[src/rtl/nbr_fetch.sv]
// nbr_fetch: walks the radius-2 diamond around (cx,cy), reads 13 cost words, presents them as slots; WALL_MASK_EN masks all-ones words.
module nbr_fetch #(
  parameter int MAP_W  = 16,
  parameter int MAP_H  = 16,
  parameter int XW     = 4,
  parameter int YW     = 4,
  parameter int ADDR_W = 8,
  parameter int DATA_W = 8
) (
  input  logic                 clk,
  input  logic                 rst,
  input  logic                 start,
  input  logic [XW-1:0]        cx,
  input  logic [YW-1:0]        cy,
  output logic                 busy,
  output logic                 done,
  output logic                 ram_re,
  output logic [ADDR_W-1:0]    ram_addr,
  input  logic [DATA_W-1:0]    ram_rdata,
  output logic [13*DATA_W-1:0] slot_val,
  output logic [12:0]          slot_en
);
  typedef enum logic [1:0] {IDLE, ISSUE, DRAIN, DONE} state_t;
  localparam int DX [13] = '{0, 0, 1, 0, -1, 0, 1, 2, 1, 0, -1, -2, -1};
  localparam int DY [13] = '{0, -1, 0, 1, 0, -2, -1, 0, 1, 2, 1, 0, -1};
  state_t state;
  logic [XW-1:0] x_q;
  logic [YW-1:0] y_q;
  logic [3:0] idx, cap_idx, k_n;
  logic re_d, nxt_re, wall;
  logic [ADDR_W-1:0] nxt_addr;
  logic [DATA_W-1:0] val [13];
  int nx, ny;
  // Next slot's address is precomputed so ram_re/ram_addr can be registered
  always_comb begin
    k_n = (state == IDLE || idx == 4'd12) ? 4'd0 : idx + 4'd1;
    nx = int'(state == IDLE ? cx : x_q) + DX[k_n];
    ny = int'(state == IDLE ? cy : y_q) + DY[k_n];
    nxt_re = nx >= 0 && nx < MAP_W && ny >= 0 && ny < MAP_H;
    nxt_addr = ADDR_W'(ny * MAP_W + nx);
`ifdef WALL_MASK_EN
    wall = &ram_rdata;
`else
    wall = 1'b0;
`endif
  end
  always_ff @(posedge clk) begin
    if (rst) begin
      state <= IDLE;
      idx <= '0;
      cap_idx <= '0;
      re_d <= 1'b0;
      busy <= 1'b0;
      done <= 1'b0;
      ram_re <= 1'b0;
      ram_addr <= '0;
      slot_en <= '0;
      x_q <= '0;
      y_q <= '0;
      for (int i = 0; i < 13; i++) val[i] <= '1;
    end else begin
      re_d <= ram_re;
      cap_idx <= idx;
      if (re_d) begin
        slot_en[cap_idx] <= !wall;
        val[cap_idx] <= ram_rdata;
      end
      case (state)
        IDLE: if (start) begin
          state <= ISSUE;
          busy <= 1'b1;
          x_q <= cx;
          y_q <= cy;
          idx <= '0;
          ram_re <= nxt_re;
          ram_addr <= nxt_addr;
          slot_en <= '0;
          for (int i = 0; i < 13; i++) val[i] <= '1;
        end
        ISSUE: if (idx == 4'd12) begin
          state <= DRAIN;
          ram_re <= 1'b0;
        end else begin
          idx <= idx + 4'd1;
          ram_re <= nxt_re;
          ram_addr <= nxt_addr;
        end
        DRAIN: begin
          state <= DONE;
          done <= 1'b1;
        end
        default: begin
          state <= IDLE;
          done <= 1'b0;
          busy <= 1'b0;
        end
      endcase
    end
  end
  for (genvar g = 0; g < 13; g++) assign slot_val[g*DATA_W +: DATA_W] = val[g];
endmodule

[config.mk]
export PLATFORM = asap7
export DESIGN_NAME = nbr_fetch
export DESIGN_NICKNAME = d
export VERILOG_FILES = /design/src/rtl/nbr_fetch.sv
export SDC_FILE = /design/constraint.sdc
export NUM_CORES = 1
export LEC_CHECK = 0
export BUFFER_PORTS_ARGS = -buffer_cell BUFx2_ASAP7_75t_R
export CORE_ASPECT_RATIO = 0.5
export CORE_MARGIN = 0.5
export CORE_UTILIZATION = 60
export CORNER = WC
export CTS_CLUSTER_DIAMETER = 5
export DETAILED_ROUTE_END_ITERATION = 8
export PLACE_DENSITY = 0.87
export RECOVER_POWER = 100
export SETUP_SLACK_MARGIN = 5.0
export SLEW_MARGIN = 20
export SYNTH_ARGS = -nofsm -noshare
export SYNTH_HDL_FRONTEND = slang
export SYNTH_SLANG_ARGS = --single-unit
[constraint.sdc]
# times in ps, capacitances in fF
create_clock -name clk -period 2060 [get_ports clk]
set_input_delay 103 -clock clk [delete_from_list [all_inputs] [get_ports clk]]
set_output_delay 103 -clock clk [all_outputs]
set_load 1 [all_outputs]
==> results of run 1 <==
==> per-stage QoR <==
| stage | instance area [um2] | hold slack (ps) | cells |
|---|---|---|---|
| after floorplan | 91.4 | 76.3 | 668 |
| after global placement | 99.6 | 78.7 | 826 |
| after detailed placement | 99.6 | 79.3 | 826 |
| after CTS | 107 | 18.0 | 858 |
| after global routing | 106 | 13.4 | 858 |
| final | 106 | 19.4 | 858 |
==> kinds of logic (layout without fill, tap and decap cells) <==
family	after synthesis	in the layout
buf+inv	206	332
flops	147	147
compound gates	169	169
fa+ha+maj	6	6
xor+xnor	13	13
simple gates	127	127
==> synth_stat cells (2+ instances only) <==
cell,n
AND2x2,21
AND3x1,11
AND4x1,2
AND5x1,2
AO21x1,12
AO32x1,2
AOI211x1,4
AOI21x1,9
AOI22x1,88
BUFx2,47
BUFx6f,3
DFFHQNx1,147
FAx1,4
INVx1,154
MAJx2,2
NAND2x1,23
NOR2x1,26
OA211x2,20
OA21x2,13
OA22x2,16
OAI21x1,2
OR2x2,11
OR2x4,3
OR3x1,16
OR4x1,6
OR5x1,2
XNOR2x2,10
XOR2x2,2
==> path summary, 6_finish.rpt <==
check               start          end  slack [ps]  depth (start not counted)
min reg2reg   slot_en[12]  slot_en[12]          79                          1
min          ram_rdata[6]   val[12][6]          19                          2
max              state[1]  ram_addr[7]        1213                         11
max reg2reg      state[1]  ram_addr[7]        1213                         11
==> registers in the layout, indices dropped and copies added, names as in the netlist <==
register  cells
idx           4
x_q           4
val         104
state         2
y_q           4
ram_addr      8
done          1
cap_idx       4
busy          1
slot_en      13
ram_re        1
re_d          1
==> critical path: cells and delay by family (launching register included) <==
family,cells,cell delay (ps)
XOR/XNOR,1,48
AO/OA/AOI/OAI,5,249
flip-flops,1,127
adder cells (fa/ha/maj),1,66
AND/OR/NAND/NOR,4,343
==> final cells by class <==
type                            instances  area (um2)
Clock buffer                           19        3.88
Timing Repair Buffer                  146        10.6
Sequential cell                       147        42.9
Multi-Input combinational cell        315        37.2
Clock inverter                         13        3.18
Tap cell                               64        1.87
Fill cell                             770        43.8
Inverter                              154        6.74
==> layer usage <==
| metal | part of all wire | track usage | vias up |
|---|---|---|---|
| M4 | 0.097 | 0.0384 | 114 |
| M3 | 0.49 | 0.225 | 400 |
| M7 | 0 | 0 | - |
| M6 | 0 | 0 | 0 |
| M5 | 0.039 | 0.0357 | 0 |
| M1 | - | - | 2390 |
| M2 | 0.38 | 0.267 | 3293 |
==> report_power, final <==
part / switching [W] / leakage (nW) / internal, W
Combinational: 0.0000159 / 723 / 0.0000130
Sequential: 0.00000214 / 463 / 0.0000705
Clock: 0.0000305 / 108 / 0.0000349
Total: 0.0000485 / 1290 / 0.000118
==> qor.yml, run 1 <==
timing:
  rsz0062_at_grt: "false"
  slew_violations: 0
  fin_crit_sh: 0.411
  postLayoutSetupSlackWorst_ps: 1213
  tightest_slew_ps: 247
  finalSetupViolCount: 0
  fin_skew_ps: 8.64
  final.min_clock_period_ps: 847
  hold_violations: 0
  max-slew-margin-rel: 0.228
  fmax_mhz: 1180
  setup_tns_ps: 0
clock_network:
  cts_resized: 0
  clkLatencyLatePin_ps: 124
  cts_tree: "done"
  cts_max_path_buffers: 2
  cts_buffers: 17
  cts_root_buf: "BUFx4"
  postCtsSetupRepairBufs: 0
  path_clk_slew_ps: 27
  cts.sinks: 147
  cts-htree-levels: 4
  postCtsHoldBufs: 0
yosys:
  syn_avg_cell_area_um2: 0.137
  synth_cell_type_count: 38
  ys.flop_type: "DFFHQNx1"
  ys_seq_area_frac: 0.469
  synth_comb_area_leader: "compound AO/OA/AOI/OAI gates"
  syn_nets: 691
  synth_top_area_share: 0.469
  syn_inst: 668
  synthDominantAreaCellType: "DFFHQNx1"
  async_flop_share: 0
  synth-xor-area-share: 0.0230
  yosysWarnings: 1
  synthTopCellsByArea: "DFFHQNx1, AOI22x1, INVx1, BUFx2, OA22x2"
  netlist_area_um2: 91.4
  synthSimpleGateAreaFrac: 0.128
  synth-compound-area-share: 0.247
  synth_seq_cells: 147
  synth_fa_ha_area_frac: 0.0118
die:
  die_w_um: 18.5
  chipHeight_um: 9.73
  pin_count: 147
  start_util: 0.608
  num_rows: 32
  core_area_um2: 150
  die-area_um2: 179
pwr:
  ir_worst_vdd_v: 0.000798
  powerDensity_mw_per_mm2: 1580
  p_leak_nw: 1290
  total_power_w: 0.000168
placement:
  dpl.hpwl_um: 1210
  io_buffer_count: 146
  gp_congestion: 0.555
  dp_slack_ps: 1275
critical_path:
  crit_chain: "NAND2x1 -> AND3x1 -> AO32x1 -> FAx1 -> OR2x4 -> AO21x1 -> OA211x2 -> XOR2x2 -> OR4x1 -> OA211x2 -> OA31x2"
  cp_max_fo: 20
  start_kind: "flop"
  cp.arrival_ps: 960
  critPathCaptureType: "flop"
  cp_common_cell: "OA211x2"
  cp_slowest_cell: "NAND2x1"
  path_class: "flop to flop"
  max_stage_delay_ps: 143
  required_ps: 2173
finish:
  mostFrequentLayoutCells: "INVx1, DFFHQNx1, BUFx2"
  synthToLayoutAreaGrowth_pct: 16.5
  fin_nets: 804
  layout_commonest_cell: "INVx1"
  drive_above_1_share: 0.351
  fin_util: 0.708
  antenna_cells: 0
route:
  wl_m2_um: 633
  drt_iter0_drc: 109
  m3_length_um: 821
  antenna_left: 0
  wl_per_cell_um: 1.96
  dr.pass1.iters: 5
  vias: 6197
  drt-total-wl_um: 1690
  wl_m4_um: 163
  via_per_inst: 7.22
  drc_errors: 0
grt:
  grt_usage: 0.116
  grt_pass1_vias: 5663
  grt_max_degree: 23
  overflow: 0
  grt_pass1_wl_um: 2680
run:
  maxCapViolCount: 0
outcome:
  status: "finished clean"
min_path:
  hp-class: "input pin to flop"
No activity file was read; power rests on OpenSTA's default activity.
==> run 2: changes to the inputs <==
ABC_AREA = 1   (was not set)
CORE_UTILIZATION = 50   (was 60)
PLACE_DENSITY = 0.78   (was 0.87)
clock period = 740 ps   (was 2060 ps; I/O delays follow)
==> run 2 against run 1 <==
Sequential share of layout area fell by 3.0 points. Combinational power rose to 3.3 times the previous value. Sequential power rose to 2.7 times the previous value. Register-to-register slack got worse by 1200 ps. Largest cell class unchanged. Critical path type unchanged.
==> qor.yml, run 2 <==
outcome:
  status: "finished clean"
critical_path:
  start_kind: "flop"
  required_ps: 836  # -1337 ps
  cp_slowest_cell: "DFFHQNx1"
  max_stage_delay_ps: 80  # -63 ps
  cp_common_cell: "NAND2x1"
  cp.arrival_ps: 808  # -152 ps
  critPathCaptureType: "flop"
  crit_chain: "BUFx6f -> NOR2x2 -> NAND3x2 -> NAND2x1 -> NOR2x2 -> OAI21x1 -> OAI21x1 -> NAND2x1 -> FAx1 -> NOR2x1 -> NAND3x2 -> BUFx4f -> INVx2 -> OAI21x1 -> NAND2x1 -> XOR2x2 -> NAND3x1 -> NAND2x1 -> AOI21x1"
  cp_max_fo: 7  # -65%
  path_class: "flop to flop"
finish:
  seqCellArea_um2: 42.9  # unchanged
  regMostFlops: "val"
  fin_util: 0.632  # -0.0761
  antenna_cells: 0  # unchanged
  stdcell_area_um2: 115  # +7.9%
  top_regs: "val: 104 flops, slot_en: 13 flops, ram_addr: 8 flops"
  fill_cells: 880  # +14%
  largest_reg_flops: 104  # unchanged
  synthToLayoutAreaGrowth_pct: 23.6
  fin_nets: 899  # +12%
  drive_above_1_share: 0.381  # +0.0299
  mostFrequentLayoutCells: "BUFx2, INVx1, DFFHQNx1"
  multi_input_area_um2: 40.2  # +7.9%
  layout_commonest_cell: "BUFx2"
timing:
  slew_violations: 0  # unchanged
  fin_crit_sh: 0.962  # +0.551
  setup_tns_ps: 0  # unchanged
  fin_skew_ps: 8.39  # -0.253 ps
  finalSetupViolCount: 0  # unchanged
  rsz0062_at_grt: "false"
  hold_violations: 0  # unchanged
  tightest_slew_ps: 191  # -56.0 ps
  final.min_clock_period_ps: 712  # -135 ps
  postLayoutSetupSlackWorst_ps: 28.0  # -1185 ps
  max-slew-margin-rel: 0.403  # +0.175
  fmax_mhz: 1400  # +19%
clock_network:
  cts_tree: "done"
  cts-htree-levels: 4  # unchanged
  cts_root_buf: "BUFx4"
  cts.sinks: 147  # unchanged
  clkLatencyLatePin_ps: 123  # about the same
  path_clk_slew_ps: 24  # -3 ps
  cts_buffers: 17  # unchanged
  cts_max_path_buffers: 2  # unchanged
run:
  maxCapViolCount: 0  # unchanged
route:
  vias: 6592  # +6.4%
  drt-total-wl_um: 1860  # +10%
  wl_per_cell_um: 1.93  # -1.5%
  wl_m4_um: 158  # -3.1%
  wl_m2_um: 729  # +15%
  drt_iter0_drc: 134  # +23%
  drc_errors: 0  # unchanged
  m3_length_um: 905  # +10%
  dr.pass1.iters: 4  # -1
  via_per_inst: 6.87  # -4.8%
  antenna_left: 0  # unchanged
placement:
  place_area_um2: 106  # +6.0%
  dp_slack_ps: -22.1  # -1297 ps
  io_buffer_count: 146  # unchanged
  gp_congestion: 0.570  # +2.6%
  dpl.hpwl_um: 1350  # +12%
grt:
  grt_pass1_vias: 6296  # +11%
  grt_usage: 0.107  # -0.00839
  overflow: 0  # unchanged
  grt_pass1_wl_um: 2950  # +10%
  grt_max_degree: 19  # -17%
die:
  core_area_um2: 182  # +21%
  chipHeight_um: 10.6  # +9.4%
  num_rows: 35  # +9.4%
  start_util: 0.511  # -0.0966
  die_w_um: 20.3  # +9.9%
  pin_count: 147  # unchanged
  die-area_um2: 216  # +20%
yosys:
  netlist_top_cells_count: "INVx1, DFFHQNx1, AOI22x1, OA21x2, NOR2x1"
  syn_avg_cell_area_um2: 0.135  # -0.96%
  synth_cell_type_count: 31  # -18%
  netlist_area_um2: 92.9  # +1.7%
  ys.flop_type: "DFFHQNx1"
  yosys.cell_count.top_type: "INVx1"
  synth_top_area_share: 0.461  # -0.00788
  syn_nets: 709  # +2.6%
  ys_seq_area_frac: 0.461  # -0.00788
  synth_seq_cells: 147  # unchanged
  async_flop_share: 0  # unchanged
  yosysWarnings: 1  # unchanged
  syn_inst: 686  # +2.7%
  synthTopCellsByArea: "DFFHQNx1, AOI22x1, INVx1, OA21x2, NOR2x1"
  synthDominantAreaCellType: "DFFHQNx1"
pwr:
  powerDensity_mw_per_mm2: 4460  # +180%
  total_power_w: 0.000512  # +200%
  p_leak_nw: 1440  # +11%
  ir_worst_vdd_v: 0.00261  # +230%
min_path:
  hp-class: "input pin to flop"
[run 2: worst max-delay path, delay by kind of cell, from the launching register on]
family,cells,cell delay [ps]
flops,1,80
fa+ha+maj,1,55
compound gates,4,86
simple gates,10,307
buf+inv,3,107
xor+xnor,1,46
[run 2: power breakdown]
| group | total, W | switching [W] | internal (W) |
|---|---|---|---|
| Combinational | 0.0000972 | 0.0000575 | 0.0000389 |
| Sequential | 0.000199 | 0.00000329 | 0.000195 |
| Clock | 0.000216 | 0.0000786 | 0.000137 |
| Total | 0.000512 | 0.000139 | 0.000371 |
[run 2: cell families (layout without fill, tap and decap cells)]
kind of cell               Yosys count  count (layout)  share of synthesized area
and+or+nand+nor                    120             120                      0.128
DFF                                147             147                      0.461
xor gates and xnor gates            12              12                     0.0210
buffers and inverters              202             405                      0.108
adders and majority gates            4               4                    0.00879
AOI/OAI and AO/OA                  201             201                      0.273
[run 2: area by class of cell]
class / count / share of cell area
Multi-Input combinational cell: 337 / 0.350
Clock buffer: 25 / 0.0510
Tap cell: 70 / 0.0178
Timing Repair Buffer: 198 / 0.128
Clock inverter: 7 / 0.0116
Sequential cell: 147 / 0.373
Inverter: 175 / 0.0684
[run 2: final timing paths]
check                 start     endpoint  slack (ps)  cells past startpoint
hold / removal          rst  ram_addr[6]          14                      5
setup / recovery     idx[0]  ram_addr[7]          28                     19
setup reg to reg     idx[0]  ram_addr[7]          28                     19
hold reg to reg   val[3][7]    val[3][7]          77                      1
[run 2: what timing repair did]
action	CTS	global route
endpoints found under the hold margin	21	4
setup buffers	4	2
endpoints found under the setup margin	2	2
hold buffers	18	4
pin swaps	3	2
gates resized for setup	2	2
[run 2: per-stage QoR]
step	instances	hold WS, ps
finish	959	13.9
global route	959	10.2
CTS	953	0.125
detailed placement	899	77.2
global placement	897	76.9
floorplan	686	65.7
[run 2: metal layers]
metal,global-route usage,up-vias,part of all wire
M1,-,2571,-
M2,0.245,3539,0.39
M3,0.220,371,0.49
M4,0.0291,111,0.085
M5,0.0279,0,0.033
M6,0,0,0
M7,0,-,0
==> run 3: changes to the inputs <==
CAP_MARGIN = 20   (was not set)
CORE_ASPECT_RATIO = 1.75   (was 0.5)
REMOVE_ABC_BUFFERS = 1   (was not set)
==> run 3 against run 2 <==
Final cell count is 6.9% higher. Sequential cell count unchanged. Clock skew decreased by 0.36 ps. Power shrank 7.1%. Sequential share of layout area is essentially flat. Clock power decreased by 17%. Combinational power barely moved. Largest power group is now sequential cells.
==> qor.yml, run 3 (same netlist as run 2, synthesis figures left out) <==
outcome:
  status: "finished clean"
critical_path:
  required_ps: 839  # +3 ps
  crit_chain: "BUFx5 -> INVx2 -> NAND2x1 -> OAI21x1 -> NAND2x1 -> NOR2x2 -> OAI21x1 -> OAI21x1 -> NAND2x1 -> FAx1 -> NOR2x1 -> NAND3x2 -> BUFx2 -> BUFx2 -> FAx1 -> OA21x2 -> OA21x2"
  cp.arrival_ps: 810  # +2 ps
  cp_max_fo: 8  # +1
  path_class: "flop to flop"
  critical_path.top_delay_family: "simple AND/OR/NAND/NOR gates"
  max_stage_delay_ps: 76  # -4 ps
  critPathCaptureType: "flop"
  start_kind: "flop"
  cp_slowest_cell: "DFFHQNx1"
  cp.buffers_inverters: 4  # +1
min_path:
  hp-class: "input pin to flop"
finish:
  top_regs: "val: 104 flops, slot_en: 13 flops, ram_addr: 8 flops"
  drive_above_1_share: 0.383  # +0.00165
  stdcell_count: 1025  # +6.9%
  synthToLayoutAreaGrowth_pct: 23.7  # about the same
  antenna_cells: 0  # unchanged
  fin_nets: 904  # +0.56%
  layout_commonest_cell: "BUFx2"
  regMostFlops: "val"
  mostFrequentLayoutCells: "BUFx2, INVx1, DFFHQNx1"
  fill_cells: 947  # +7.6%
  largest_reg_flops: 104  # unchanged
placement:
  placedCellCount: 964  # +7.2%
  dpl.hpwl_um: 1430  # +6.1%
  gp_congestion: 0.555  # -2.6%
  io_buffer_count: 146  # unchanged
  dp_slack_ps: -26.4  # -4.22 ps
clock_network:
  cts_max_path_buffers: 2  # unchanged
  cts_buffers: 17  # unchanged
  cts_tree: "done"
  cts-htree-levels: 4  # unchanged
  path_clk_slew_ps: 22  # -2 ps
  cts.sinks: 147  # unchanged
  cts_root_buf: "BUFx4"
  clkLatencyLatePin_ps: 122  # about the same
pwr:
  p_clk_frac: 0.377  # -0.044
  ir_worst_vdd_v: 0.00250  # -4.0%
  intPower_w: 0.000345  # -7.1%
  combPwrFrac: 0.204  # +0.014
  power.switching_w: 0.000129  # -7.3%
  powerDensity_mw_per_mm2: 4140  # -7.2%
  p_leak_nw: 1410  # -1.8%
  power_frac_seq: 0.419  # +0.030
  p_sw_frac: 0.272  # -0.000525
die:
  num_rows: 66  # +89%
  chipHeight_um: 19.0  # +79%
  die-area_um2: 215  # -0.28%
  pin_count: 147  # unchanged
  die_w_um: 11.3  # -44%
  start_util: 0.508  # -0.00326
  core_area_um2: 183  # +0.64%
timing:
  rsz0062_at_grt: "false"
  finalSetupViolCount: 0  # unchanged
  hold_violations: 0  # unchanged
  slew_violations: 0  # unchanged
  fin_skew_ps: 8.03  # -0.358 ps
  tightest_slew_ps: 163  # -27.7 ps
  final.min_clock_period_ps: 711  # -0.873 ps
  max-slew-margin-rel: 0.489  # +0.0866
  fmax_mhz: 1410  # +0.12%
  fin_crit_sh: 0.961  # -0.00118
  postLayoutSetupSlackWorst_ps: 28.9  # +0.873 ps
grt:
  grt_pass1_vias: 6007  # -4.6%
  grt_pass1_wl_um: 2900  # -1.7%
  overflow: 0  # unchanged
  grt_max_degree: 18  # -1
  grt_usage: 0.108  # +0.000686
route:
  vias: 6416  # -2.7%
  wl_per_cell_um: 1.81  # -6.6%
  dr.pass1.iters: 2  # -2
  wl_m2_um: 566  # -22%
  wl_m4_um: 142  # -10%
  drt-total-wl_um: 1850  # -0.22%
  drc_errors: 0  # unchanged
  m3_length_um: 1060  # +17%
  antenna_left: 0  # unchanged
  top_layer: "M5"
  via_per_inst: 6.26  # -8.9%
  drt_iter0_drc: 79  # -41%
run:
  maxCapViolCount: 0  # unchanged
run 3: cell count changes in the layout (fill, tap and decap cells not counted), sizes merged:
| cell | delta |
|---|---|
| BUF | +6 |
| CKINVDC | -3 |
| INV | +1 |
run 3: what timing repair did:
action	in CTS	in global routing
hold buffers	20	1
pin swaps	1	5
resized for setup	0	1
gates cloned	0	0
setup buffers	1	8
endpoints found under the setup margin	2	3
endpoints found under the hold margin	17	1
run 3: metal layers:
| layer | GRT usage | vias up |
|---|---|---|
| M4 | 0.0222 | 101 |
| M3 | 0.253 | 346 |
| M2 | 0.202 | 3387 |
| M7 | 0 | - |
| M6 | 0 | 0 |
| M1 | - | 2582 |
| M5 | 0.0396 | 0 |
run 3: layout make-up:
cell class / instances / area [um2] / share of cell area
inverters: 175 / 7.80 / 0.0679
well taps: 132 / 3.85 / 0.0335
multi-input cells: 337 / 40.0 / 0.348
repair buffers: 203 / 15.0 / 0.130
flip-flops and latches: 147 / 42.9 / 0.373
clock buffers: 26 / 5.00 / 0.0435
clock inverters: 5 / 0.394 / 0.00343
run 3: worst reg2reg max path, stage delays in order, from the launching register on:
cell and delay [ps]:
DFFHQNx1 76, BUFx5 52, INVx2 27, NAND2x1 18, OAI21x1 25, NAND2x1 25, NOR2x2 30, OAI21x1 37
OAI21x1 24, NAND2x1 25, FAx1 55, NOR2x1 45, NAND3x2 43, BUFx2 41, BUFx2 31, FAx1 62
OA21x2 41, OA21x2 31
run 3: path summary, 6_finish.rpt:
path | startpoint | end | slack (ps) | cells after the start
worst max-delay path | idx[1] | ram_addr[5] | 29 | 17
worst min-delay path | rst | cap_idx[3] | 13 | 4
worst max register to register | idx[1] | ram_addr[5] | 29 | 17
worst min register to register | val[7][5] | val[7][5] | 77 | 1
run 3: power groups by stage:
| stage | clock network (W) | logic [W] | registers [W] |
|---|---|---|---|
| after floorplan | 0 | 0.0000722 | 0.000207 |
| after global placement | 0 | 0.0000929 | 0.000205 |
| after detailed placement | 0 | 0.0000933 | 0.000206 |
| after CTS | 0.000181 | 0.0000959 | 0.000200 |
| after global routing | 0.000187 | 0.000102 | 0.000200 |
| final | 0.000179 | 0.0000969 | 0.000200 |
run 3: per-stage QoR:
stage | hold WS, ps | total power, W | setup TNS [ps] | area (um2) | utilization
floorplan | 28.3 | 0.000279 | -122 | 90.7 | -
global placement | 77.0 | 0.000298 | -12.7 | 107 | 0.587
detailed placement | 77.5 | 0.000299 | -31.9 | 107 | 0.587
CTS | 0.294 | 0.000476 | 0 | 114 | 0.625
global route | 9.93 | 0.000488 | 0 | 115 | 0.629
finish | 12.6 | 0.000476 | 0 | 115 | 0.629
